--- src/rtl/comparator_4bit_pkg.sv ---
// Shared definitions for the registered 4-bit unsigned magnitude comparator.
// The result encoding is one-hot {LT, GT, EQ}; CMP_NONE marks "no result yet".
package comparator_4bit_pkg;

    localparam int WIDTH = 4;

    typedef logic [2:0] cmp_result_t;

    localparam cmp_result_t CMP_NONE = 3'b000;
    localparam cmp_result_t CMP_EQ   = 3'b001;
    localparam cmp_result_t CMP_GT   = 3'b010;
    localparam cmp_result_t CMP_LT   = 3'b100;

endpackage

--- src/rtl/comparator_4bit_cmp_bit_slice.sv ---
// One stage of the MSB-first magnitude cascade. Once an upstream stage has
// decided GT or LT, the decision passes through untouched; otherwise the
// first differing bit here settles it.
module cmp_bit_slice (
    input  logic a,
    input  logic b,
    input  logic eq_i,
    input  logic gt_i,
    input  logic lt_i,
    output logic eq_o,
    output logic gt_o,
    output logic lt_o
);

    // Resolve this bit only while every more significant bit has matched.
    always_comb begin
        eq_o = eq_i & ~(a ^ b);
        gt_o = gt_i | (eq_i & a & ~b);
        lt_o = lt_i | (eq_i & ~a & b);
    end

endmodule

--- src/rtl/comparator_4bit.sv ---
// Registered 4-bit unsigned magnitude comparator.
// Flags A_eq_B / A_gt_B / A_lt_B are one-hot after the first accepted sample
// and all zero after reset. Optional |A-B| output: define COMPARATOR_4BIT_DIFF_EN.
module comparator_4bit
    import comparator_4bit_pkg::*;
#(
    parameter int WIDTH = comparator_4bit_pkg::WIDTH
) (
    input  logic             clk,
    input  logic             rst,
    input  logic             in_valid,
    input  logic [WIDTH-1:0] A,
    input  logic [WIDTH-1:0] B,
    output logic             out_valid,
    output logic             A_eq_B,
    output logic             A_gt_B,
    output logic             A_lt_B
`ifdef COMPARATOR_4BIT_DIFF_EN
    ,
    output logic [WIDTH-1:0] DIFF
`endif
);

    // Cascade taps: index WIDTH is the seed, index 0 is the final result.
    logic [WIDTH:0] eq_c;
    logic [WIDTH:0] gt_c;
    logic [WIDTH:0] lt_c;

    assign eq_c[WIDTH] = 1'b1;
    assign gt_c[WIDTH] = 1'b0;
    assign lt_c[WIDTH] = 1'b0;

    for (genvar i = WIDTH - 1; i >= 0; i--) begin : g_slice
        cmp_bit_slice u_slice (
            .a    (A[i]),
            .b    (B[i]),
            .eq_i (eq_c[i+1]),
            .gt_i (gt_c[i+1]),
            .lt_i (lt_c[i+1]),
            .eq_o (eq_c[i]),
            .gt_o (gt_c[i]),
            .lt_o (lt_c[i])
        );
    end

    cmp_result_t flags_d;
    cmp_result_t flags_q;
    logic        valid_d;
    logic        valid_q;

    // Capture a new result on an accepted sample, otherwise hold the last one.
    always_comb begin
        flags_d = flags_q;
        valid_d = in_valid;
        if (in_valid) begin
            flags_d = {lt_c[0], gt_c[0], eq_c[0]};
        end
    end

    // Output registers; reset wins over in_valid on the same edge.
    always_ff @(posedge clk) begin
        if (rst) begin
            flags_q <= CMP_NONE;
            valid_q <= 1'b0;
        end else begin
            flags_q <= flags_d;
            valid_q <= valid_d;
        end
    end

    assign out_valid = valid_q;
    assign A_eq_B    = flags_q[0];
    assign A_gt_B    = flags_q[1];
    assign A_lt_B    = flags_q[2];

`ifdef COMPARATOR_4BIT_DIFF_EN
    logic [WIDTH-1:0] diff_d;
    logic [WIDTH-1:0] diff_q;

    // Subtract the smaller operand from the larger so the result never wraps.
    always_comb begin
        diff_d = diff_q;
        if (in_valid) begin
            diff_d = lt_c[0] ? (B - A) : (A - B);
        end
    end

    // Magnitude register follows the same reset and hold rules as the flags.
    always_ff @(posedge clk) begin
        if (rst) begin
            diff_q <= '0;
        end else begin
            diff_q <= diff_d;
        end
    end

    assign DIFF = diff_q;
`endif

endmodule

--- config.mk ---
export PLATFORM = ihp-sg13g2
export DESIGN_NAME = comparator_4bit
export DESIGN_NICKNAME = d
export VERILOG_FILES = /design/src/rtl/comparator_4bit_pkg.sv /design/src/rtl/comparator_4bit_cmp_bit_slice.sv /design/src/rtl/comparator_4bit.sv
export SDC_FILE = /design/constraint.sdc
export NUM_CORES = 1
export LEC_CHECK = 0
export BUFFER_PORTS_ARGS = -buffer_cell sg13g2_buf_1
export CAP_MARGIN = 20
export CORE_AREA = 18 18 81 84
export DETAILED_ROUTE_END_ITERATION = 16
export DIE_AREA = 0 0 99 102
export GPL_ROUTABILITY_DRIVEN = 0
export MAX_ROUTING_LAYER = Metal4
export SLEW_MARGIN = 40
export SYNTH_ARGS = -nofsm -noshare
export SYNTH_HDL_FRONTEND = slang
export SYNTH_HIERARCHICAL = 1
export SYNTH_SLANG_ARGS = --single-unit
--- constraint.sdc ---
create_clock -name clk -period 1.5 [get_ports clk]
set_input_delay 0.3 -clock clk [delete_from_list [all_inputs] [get_ports clk]]
set_output_delay 0.3 -clock clk [all_outputs]
set_load 0.005 [all_outputs]
; ---- Word level (Yosys, flattened, before mapping)
; Cells that the tools add are included.
[totals]
reg_bits = 4
word_cells = 41
[op_classes]
bitwise_logic = 39
[ops]
columns = operator, count
row1 = AND 1 bit, 17
row2 = NOT 1 bit, 12
row3 = bitwise OR 1 bit, 6
row4 = XOR 1 bit, 4

; ---- Longest topological paths before layout
; Gate-level depths: netlist of run 1.
[logic_depth]
depth_word = 7
depth_mapped = 10
mapped_depth_nobuf = 10

; ---- Hierarchy
; The synthesis of run 1 kept the hierarchy.
[by_module_without_submodules]
columns = mod, instances, cells_per_inst, area_each_um2, seq_area_each_um2
row1 = comparator_4bit, 1, 16, 295.7, 196.0
row2 = cmp_bit_slice, 4, 6, 65.3, 0.0

; ---- Worst setup path after synthesis of run 1
; Ideal clock, no wire load.
[synth_path]
path_type = input port to flip-flop
start = input B[3]
end = register flags_q[0]
setup_time_ns = 0.122
arrival_ns = 1.181
t_required_ns = 1.378
setup_slack_ns = 0.197
cell_stages = 10
path_cell_list = nor2b_2 > nor3_1 > inv_1 > nor3_1 > inv_1 > nor3_1 > inv_1 > nor3_1 > nand2_1 > a21oi_1
[synth_via]
elab_chain_len = 5
[synth_lines]
columns = item, line
row1 = "start, declared", comparator_4bit.sv:13  ; input logic [WIDTH-1:0] B,
row2 = XOR 1 bit, comparator_4bit_cmp_bit_slice.sv:17  ; eq_o = eq_i & ~(a ^ b);
row3 = NOT 1 bit, comparator_4bit_cmp_bit_slice.sv:17
row4 = named net eq_c[3], comparator_4bit.sv:25  ; logic [WIDTH:0] eq_c;
row5 = AND 1 bit, comparator_4bit_cmp_bit_slice.sv:17
row6 = named net eq_c[2], comparator_4bit.sv:25
row7 = AND 1 bit, comparator_4bit_cmp_bit_slice.sv:17
row8 = named net eq_c[1], comparator_4bit.sv:25
row9 = AND 1 bit, comparator_4bit_cmp_bit_slice.sv:17
row10 = named net eq_c[0], comparator_4bit.sv:25
row11 = "end signal, assigned", comparator_4bit.sv:66  ; flags_q <= flags_d;
row12 = "end, declared", comparator_4bit.sv:47  ; cmp_result_t flags_q;
; The timed path passes the listed nets, and every way through them passes these cells.
; A chain may end at the register's enable or synchronous reset.

; ---- Worst setup path after layout of run 1
; Same ends and word-level chain as after synthesis.

==> results of run 1 <==
-- synth_stat cells (all sizes together) --
master,n,area (µm²)
a21oi,3,27.2
nand2b,3,27.2
inv,4,21.8
a21o,8,102
dfrbpq,4,196
nor3,4,36.3
nor2b,9,111
tielo,1,7.26
tiehi,1,7.26
nand2,3,21.8
-- stage by stage --
step / power, mW / hold WS [ps] / instance area, µm²
finish: 0.260 / 299 / 751
global route: 0.272 / 329 / 751
CTS: 0.262 / 300 / 751
detailed placement: 0.197 / 292 / 724
global placement: 0.196 / 290 / 724
floorplan: 0.180 / 283 / 608
-- flip-flops by register name, indices dropped and copies added (netlist names) --
register   cells
flags_q        3
out_valid      1
-- layer usage --
metal / vias to the layer above / global-route usage, % / routed length, µm
Metal1: 176 / - / -
Metal2: 102 / 4.70 / 670
Metal3: 0 / 2.01 / 412
Metal4: 0 / 0 / 0
Metal5: - / - / 0
-- cell type report --
type                            count  area (µm²)
Fill cell                         309        3260
Multi-Input combinational cell     30         325
Sequential cell                     4         196
Timing Repair Buffer               16         116
Tie cell                            9        65.3
Clock buffer                        3        27.2
Inverter                            4        21.8
-- where the power goes --
part / internal [mW] / total, mW / switching, mW
combinational: 0.0244 / 0.0438 / 0.0193
clock: 0.0389 / 0.0643 / 0.0252
sequential: 0.150 / 0.152 / 0.00139
total: 0.214 / 0.260 / 0.0459
-- worst max-delay path, cell delays in order --
cell and delay, ps:
buf_1 70, nor2b_2 90, nor3_1 130, inv_1 60, nor3_1 140, inv_1 50
nor3_1 170, inv_1 60, nor3_1 130, nand2_1 70, a21oi_1 60
-- logic make-up (layout without fill, tap and decap cells) --
| family | count (synthesis) | after routing | share of synthesized area (%) |
|---|---|---|---|
| AO/OA/AOI/OAI | 11 | 11 | 23.1 |
| flip-flops | 4 | 4 | 35.2 |
| other | 2 | 9 | 2.61 |
| AND/OR/NAND/NOR | 19 | 19 | 35.2 |
| buffers and inverters | 4 | 23 | 3.91 |
-- worst paths after layout --
path               from          to  slack, ps  depth (start not counted)
max                B[3]  flags_q[0]        190                         11
min          flags_q[0]  flags_q[0]        300                          2
max reg2reg  flags_q[1]  flags_q[1]       1050                          2
min reg2reg  flags_q[0]  flags_q[0]        300                          2
==> results.ini, run 1 <==
[floorplanning]
dieArea_mm2 = 0.0101
ios = 15
dieWidth_um = 99
core_region_area_mm2 = 0.00401
num_rows = 17
die_y_um = 102
initial_utilization_pct = 13.9
n_tap_cell = 0

[timing]
fin_skew_ps = 0
rsz0062_at_grt = no
slew_headroom_pct = 93.5
final-setup-viol-count = 0
slew_violations = 0
fin_setup_tns_ps = 0
max_freq_mhz = 761
fin_crit_sh_pct = 87.6
drv_fanout = 0
hold_viol = 0
worst_slew_pin_slew_ps = 162
finalCriticalPeriod_ps = 1310
setup_slack_ps = 187

[clock_tree]
clk_latency_ps = 130
ctsHoldBuffers = 0
cts_resized = 0
root_buffer = buf_2
clkSinkCount = 4
post-cts-setup-buffers = 0
cts_buffers = 3
htreeDepth = 1
clk_pin_slew_worst_paths_ps = 30
cts_buffer_depth = 2
cts_tree = built

[routing]
ant_nets = 0
drt_first_pass_iters = 1
drc = 0
avgRoutedWirePerCell_um = 16.4
drt_iter0_markers = 0
vias = 278
finalWirelength_um = 1080
avgViaCountPerCell = 4.21

[pwr]
powerDensity_mw_per_mm2 = 346
vdd_ir_drop_max_mv = 0.567
leakage_nw = 202

[yosys]
avgSynthCellArea_um2 = 13.9
synth_warnings = 7
synthDistinctLibCells = 11
synth_cells = 40
seq_area_frac_synth_pct = 35.2
synth-seq-cells = 4
synth_area_um2 = 557

[global_route]
grt_max_degree = 8
antenna_found_initial = 0
grt-ovfl-total = 0
track_usage_pct = 2.22
grt_pass1_wl_um = 1740
grt_pass1_vias = 312

[placed_design]
io_buffers = 14
dp.cells = 63
pre_cts_ws_ps = 33.5
dp_hpwl_um = 1000

[final_layout]
syn2layout_area_growth_pct = 34.9
drive_above_1_share_pct = 16.7
final_cell_count_no_fill = 66
final_util_pct = 18.7
mostFrequentLayoutCells = buf_1, nor2b_2, a21o_1
layout.nets = 79
final_common_cell = buf_1
diodes = 0

[worst_setup_path]
cp-end-kind = register
crit_type = input port to register
cp.required_ps = 1510
worst_ep_arrival_time_ps = 1320
crit_path_start_kind = input port
critPathMaxFanout = 3

[flow_run]
cap_viol_max_count = 0

[outcome]
run_status = completed

[worst_hold_path]
hold_path.class = register to register

Power figures use the tool's default switching activity.
==> run 2, diff against run 1 <==
- clock period: 1.5 -> 1.1 ns (I/O delays scaled with it)
==> results.ini, run 2 (synthesis gave the netlist of run 1 again) <==
[floorplanning]
die_y_um = 102  ; unchanged
num_rows = 17  ; unchanged
initial_utilization_pct = 13.9  ; unchanged
dieWidth_um = 99  ; unchanged
ios = 15  ; unchanged
dieArea_mm2 = 0.0101  ; unchanged
n_tap_cell = 0  ; unchanged
core_region_area_mm2 = 0.00401  ; unchanged

[worst_setup_path]
cp.required_ps = 1110  ; -400 ps
crit_path_start_kind = input port
critPathMaxFanout = 3  ; unchanged
crit_type = input port to register
cp-end-kind = register
worst_ep_arrival_time_ps = 1090  ; -230 ps

[timing]
fin_setup_tns_ps = 0  ; unchanged
slew_headroom_pct = 95.1  ; +1.5 points
fin_skew_ps = 0  ; unchanged
fin_crit_sh_pct = 98.1
max_freq_mhz = 927
final-setup-viol-count = 0  ; unchanged
holdWs_ps = 265  ; -34.3 ps
rsz0062_at_grt = yes
finalCriticalPeriod_ps = 1080
hold_viol = 0  ; unchanged
drv_fanout = 0  ; unchanged
slew_violations = 0  ; unchanged
worst_slew_pin_slew_ps = 124  ; -37.9 ps

[routing]
finalWirelength_um = 1110  ; +2.7%
wl_metal3_um = 543  ; +32%
wirelength_metal2_um = 567  ; -15%
ant_nets = 0  ; unchanged
avgRoutedWirePerCell_um = 15.9  ; -3.2%
drt_iter0_markers = 2  ; +2
drc = 0  ; unchanged
route.metal4.wl_um = 0  ; unchanged
avgViaCountPerCell = 4.40  ; +4.5%
vias = 308  ; +11%
drt_first_pass_iters = 2  ; +1

[clock_tree]
clk_latency_ps = 130  ; about the same
clkSinkCount = 4  ; unchanged
clk_pin_slew_worst_paths_ps = 30  ; about the same
htreeDepth = 1  ; unchanged
cts_tree = built
root_buffer = buf_2
cts_buffer_depth = 2  ; unchanged
cts_buffers = 3  ; unchanged

[final_layout]
final_cell_count_no_fill = 70  ; +6.1%
largest_reg_flops = 3  ; unchanged
final_util_pct = 21.6  ; +2.9 points
layout.nets = 83  ; +5.1%
diodes = 0  ; unchanged
fillers = 299  ; -3.2%
drive_above_1_share_pct = 30.0  ; +13 points
regMostFlops = flags_q
syn2layout_area_growth_pct = 55.7
mostFrequentLayoutCells = buf_1, nor2b_2, a21o_1
final_common_cell = buf_1

[pwr]
leakage_nw = 198  ; -1.8%
vdd_ir_drop_max_mv = 2.82  ; +400%
powerDensity_mw_per_mm2 = 424  ; +23%

[flow_run]
cap_viol_max_count = 0  ; unchanged

[global_route]
grt_max_degree = 8  ; unchanged
grt-ovfl-total = 0  ; unchanged
grt_pass1_vias = 325  ; +4.2%
antenna_found_initial = 0  ; unchanged
grt_pass1_wl_um = 1810  ; +4.1%
track_usage_pct = 2.35  ; +0.13 points

[placed_design]
dp.cells = 65  ; +3.2%
dp_hpwl_um = 987  ; -1.5%
io_buffers = 14  ; unchanged

[outcome]
run_status = completed

[worst_hold_path]
hold_path.class = input port to register

-- run 2: cell types whose count changed in the layout (fill, tap and decap cells not counted), sizes merged --
| cell | previous run | this run |
|---|---|---|
| buf | 19 | 23 |
-- run 2: routing by layer --
layer / global-route usage (%) / vias to the layer above / share of wire, %
Metal5: - / - / 0
Metal2: 3.67 / 124 / 51
Metal4: 0 / 0 / 0
Metal1: - / 184 / -
Metal3: 3.16 / 0 / 49
-- run 2: worst paths after layout --
check               end       start  cells after the start  slack, ps
min          flags_q[1]         rst                      2        260
min reg2reg  flags_q[1]  flags_q[1]                      2        300
max reg2reg  flags_q[0]  flags_q[0]                      2        650
max          flags_q[1]        B[3]                     11         20
-- run 2: power by group --
part           switching, mW  total, mW  internal (mW)
Sequential           0.00172      0.207          0.205
Clock                 0.0330     0.0862         0.0530
Combinational         0.0311     0.0746         0.0435
Total                 0.0657      0.368          0.302
-- run 2: through the flow --
step / power (mW) / cell area (µm²) / worst slack [ps]
floorplan: 0.248 / 630 / 2.95
global placement: 0.272 / 760 / -106
detailed placement: 0.273 / 760 / -139
CTS: 0.362 / 787 / 21.7
global route: 0.388 / 867 / -34.5
finish: 0.368 / 867 / 21.4
-- run 2: what timing repair did --
item / in CTS / in global routing
setup buffers: 0 / 2
gates resized for setup: 0 / 9
setup endpoints to repair: 1 / 3
endpoints found under the hold margin: 0 / 0
pin swaps: 1 / 5
hold buffers: 0 / 0
-- run 2: critical path: stages --
cell and delay, ps:
buf_16 60, nor2b_2 80, nor3_2 100, inv_1 50
nor3_2 90, inv_1 60, nor3_2 120, buf_1 90
a21o_1 100, nand2_2 50, a21oi_2 60
-- run 2: cell type report --
class / count / area (µm²) / area share (%)
inverters: 4 / 21.8 / 2.51
clock buffers: 3 / 27.2 / 3.14
tie cells: 9 / 65.3 / 7.53
repair buffers: 20 / 185 / 21.3
multi-input cells: 30 / 372 / 42.9
flip-flops and latches: 4 / 196 / 22.6
==> run 3, diff against run 2 <==
- ABC_AREA: not set -> 1
==> results.ini, run 3 <==
[pwr]
clkPwrFrac_pct = 22.1  ; -1.4 points
leakage_nw = 189  ; -4.9%
internal_power_mw = 0.310  ; +2.8%
pwr-share-comb_pct = 25.5  ; +5.2 points
vdd_ir_drop_max_mv = 0.985  ; -65%
p_seq_share_pct = 52.4  ; -3.9 points
powerDensity_mw_per_mm2 = 381  ; -10%
netSwitchingPower_mw = 0.0882  ; +34%
swShare_pct = 22.1  ; +4.3 points

[final_layout]
layout.nets = 110  ; +33%
mostFrequentLayoutCells = buf_1, nand2_2, inv_4
multi_input_area_um2 = 455  ; +22%
fillers = 291  ; -2.7%
final_common_cell = buf_1
syn2layout_area_growth_pct = 31.4
diodes = 0  ; unchanged
largest_reg_flops = 3  ; unchanged
drive_above_1_share_pct = 41.2  ; +11 points
regArea_um2 = 196  ; unchanged
regMostFlops = flags_q
final_util_pct = 26.1  ; +4.5 points
final_cell_count_no_fill = 97  ; +39%

[yosys]
synthDistinctLibCells = 12  ; +1
synth-seq-cells = 4  ; unchanged
synth_mux_area_share_pct = 0  ; unchanged
synthSimpleGateAreaFrac_pct = 56.3  ; +21 points
synth_warnings = 7  ; unchanged
synth_area_leaders = dfrbpq_1, nand2_2, inv_4, nor2b_2, nand2b_1
synth_area_um2 = 797  ; +43%
synth_top_area_share_pct = 24.6  ; -11 points
synth_compound_area_share_pct = 0  ; -23 points
synthTopCellsByCount = nand2_2, inv_4, nand2b_1, nand3_1, nor2b_2
synth_cells = 67  ; +68%
synth_xor_area_share_pct = 0  ; unchanged
synth_top_flop_cell = dfrbpq_1
avgSynthCellArea_um2 = 11.9  ; -15%
yosys.area.top_type = dfrbpq_1
seq_area_frac_synth_pct = 24.6  ; -11 points
synth_most_common_cell = nand2_2
synth_comb_area_leader = simple AND/OR/NAND/NOR gates

[timing]
hold_viol = 0  ; unchanged
fin_crit_sh_pct = 94.1  ; -4.0 points
finalCriticalPeriod_ps = 1030  ; -43.7 ps
max_freq_mhz = 966  ; +4.2%
fin_skew_ps = 0  ; unchanged
drv_fanout = 0  ; unchanged
worst_slew_pin_slew_ps = 114  ; -9.85 ps
slew_headroom_pct = 95.4  ; +0.39 points
slew_violations = 0  ; unchanged
fin_setup_tns_ps = 0  ; unchanged
final-setup-viol-count = 0  ; unchanged

[flow_run]
cap_viol_max_count = 0  ; unchanged

[outcome]
run_status = completed

[routing]
ant_nets = 0  ; unchanged
drc = 0  ; unchanged
drt_iter0_markers = 19  ; +17
drt_first_pass_iters = 3  ; +1
finalWirelength_um = 1480  ; +33%
wirelength_metal2_um = 951  ; +68%
vias = 394  ; +28%
avgRoutedWirePerCell_um = 15.2  ; -4.1%
avgViaCountPerCell = 4.06  ; -7.7%
wl_metal3_um = 526  ; -3.1%
route.metal4.wl_um = 0  ; unchanged

[global_route]
grt-ovfl-total = 0  ; unchanged
grt_max_degree = 5  ; -3
track_usage_pct = 3.15  ; +0.81 points
grt_pass1_wl_um = 2500  ; +38%
antenna_found_initial = 0  ; unchanged
grt_pass1_vias = 455  ; +40%

[floorplanning]
num_rows = 17  ; unchanged
core_region_area_mm2 = 0.00401  ; unchanged
dieArea_mm2 = 0.0101  ; unchanged
initial_utilization_pct = 19.9  ; +6.0 points
die_y_um = 102  ; unchanged
n_tap_cell = 0  ; unchanged
ios = 15  ; unchanged
dieWidth_um = 99  ; unchanged

[worst_setup_path]
critPathMaxFanout = 3  ; unchanged
cp_cell_sequence = buf_2 > inv_4 > nand2_2 > nor2b_2 > nand2_2 > nor2b_2 > buf_1 > nand3_1 > nand2b_1 > nand2b_1 > inv_1 > nand2_1 > nand2_1 > nor2b_2
path_depth = 14  ; +3
cp.required_ps = 1120  ; about the same
r2r_slack_ps = 640  ; about the same
cp-end-kind = register
r2r_start = flags_q[1]
crit_family = simple AND/OR/NAND/NOR gates
max_stage_delay_ps = 110  ; about the same
crit_path_start_kind = input port
cp_common_cell = nor2b_2
r2r_cells = 3  ; +1
critical_path_buf_inv_count = 4  ; unchanged
crit_type = input port to register
crit_slowest_cell = nor2b_2
crit_start = B[3]
worst_ep_arrival_time_ps = 1050  ; -40 ps
r2r-end = flags_q[1]

[placed_design]
dp.cells = 93  ; +43%
io_buffers = 14  ; unchanged
dp_hpwl_um = 1290  ; +31%

[clock_tree]
cts_buffers = 3  ; unchanged
cts_buffer_depth = 2  ; unchanged
clk_pin_slew_worst_paths_ps = 30  ; about the same
cts_tree = built
clk_latency_ps = 140  ; about the same
root_buffer = buf_2
htreeDepth = 1  ; unchanged
clkSinkCount = 4  ; unchanged

[worst_hold_path]
whs_path_depth = 2  ; unchanged
hp-start = rst
hold_path.class = input port to register
whs_endpoint = out_valid

[run 3: cell families after synthesis]
| group | Yosys count |
|---|---|
| and+or+nand+nor | 45 |
| other | 2 |
| DFF | 4 |
| buffers and inverters | 16 |
[run 3: how the worst max path moves through the flow]
stage	endpoint
final	flags_q[1]
after global routing	flags_q[2]
after CTS	flags_q[1]
after detailed placement	flags_q[1]
after global placement	flags_q[1]
after floorplan	flags_q[1]
[run 3: routing by layer]
layer / share of wire (%) / track usage [%]
Metal4: 0 / 0
Metal3: 36 / 2.90
Metal5: 0 / -
Metal2: 64 / 6.63
[run 3: area by class of cell]
| type | instances | area share (%) |
|---|---|---|
| Sequential cell | 4 | 18.7 |
| Tie cell | 9 | 6.24 |
| Clock buffer | 3 | 2.60 |
| Multi-Input combinational cell | 45 | 43.5 |
| Timing Repair Buffer | 20 | 15.6 |
| Inverter | 16 | 13.3 |
[run 3: power by group through the flow]
| stage | registers (mW) | clock network (mW) | logic [mW] |
|---|---|---|---|
| 2_1_floorplan | 0.211 | 0 | 0.0592 |
| 3_3_place_gp | 0.210 | 0 | 0.0915 |
| 3_5_place_dp | 0.211 | 0 | 0.0960 |
| 4_1_cts | 0.209 | 0.0910 | 0.0967 |
| 5_1_grt | 0.210 | 0.100 | 0.115 |
| 6_report | 0.209 | 0.0879 | 0.102 |
[run 3: through the flow]
step           setup WS (ps)  total power, mW  cell area (µm²)  hold slack, ps
2_1_floorplan           82.6            0.270              847             276
3_3_place_gp            -103            0.302              985             346
3_5_place_dp            -145            0.307              985             354
4_1_cts                 6.34            0.397             1010             234
5_1_grt                -12.3            0.425             1050             237
6_report                65.1            0.398             1050             237
[run 3: repair_timing]
| action | 4_1_cts | 5_1_grt |
|---|---|---|
| pin swaps | 0 | 6 |
| endpoints found under the setup margin | 2 | 3 |
| setup buffers | 0 | 1 |
| gates resized for setup | 1 | 6 |
| hold buffers | 0 | 0 |
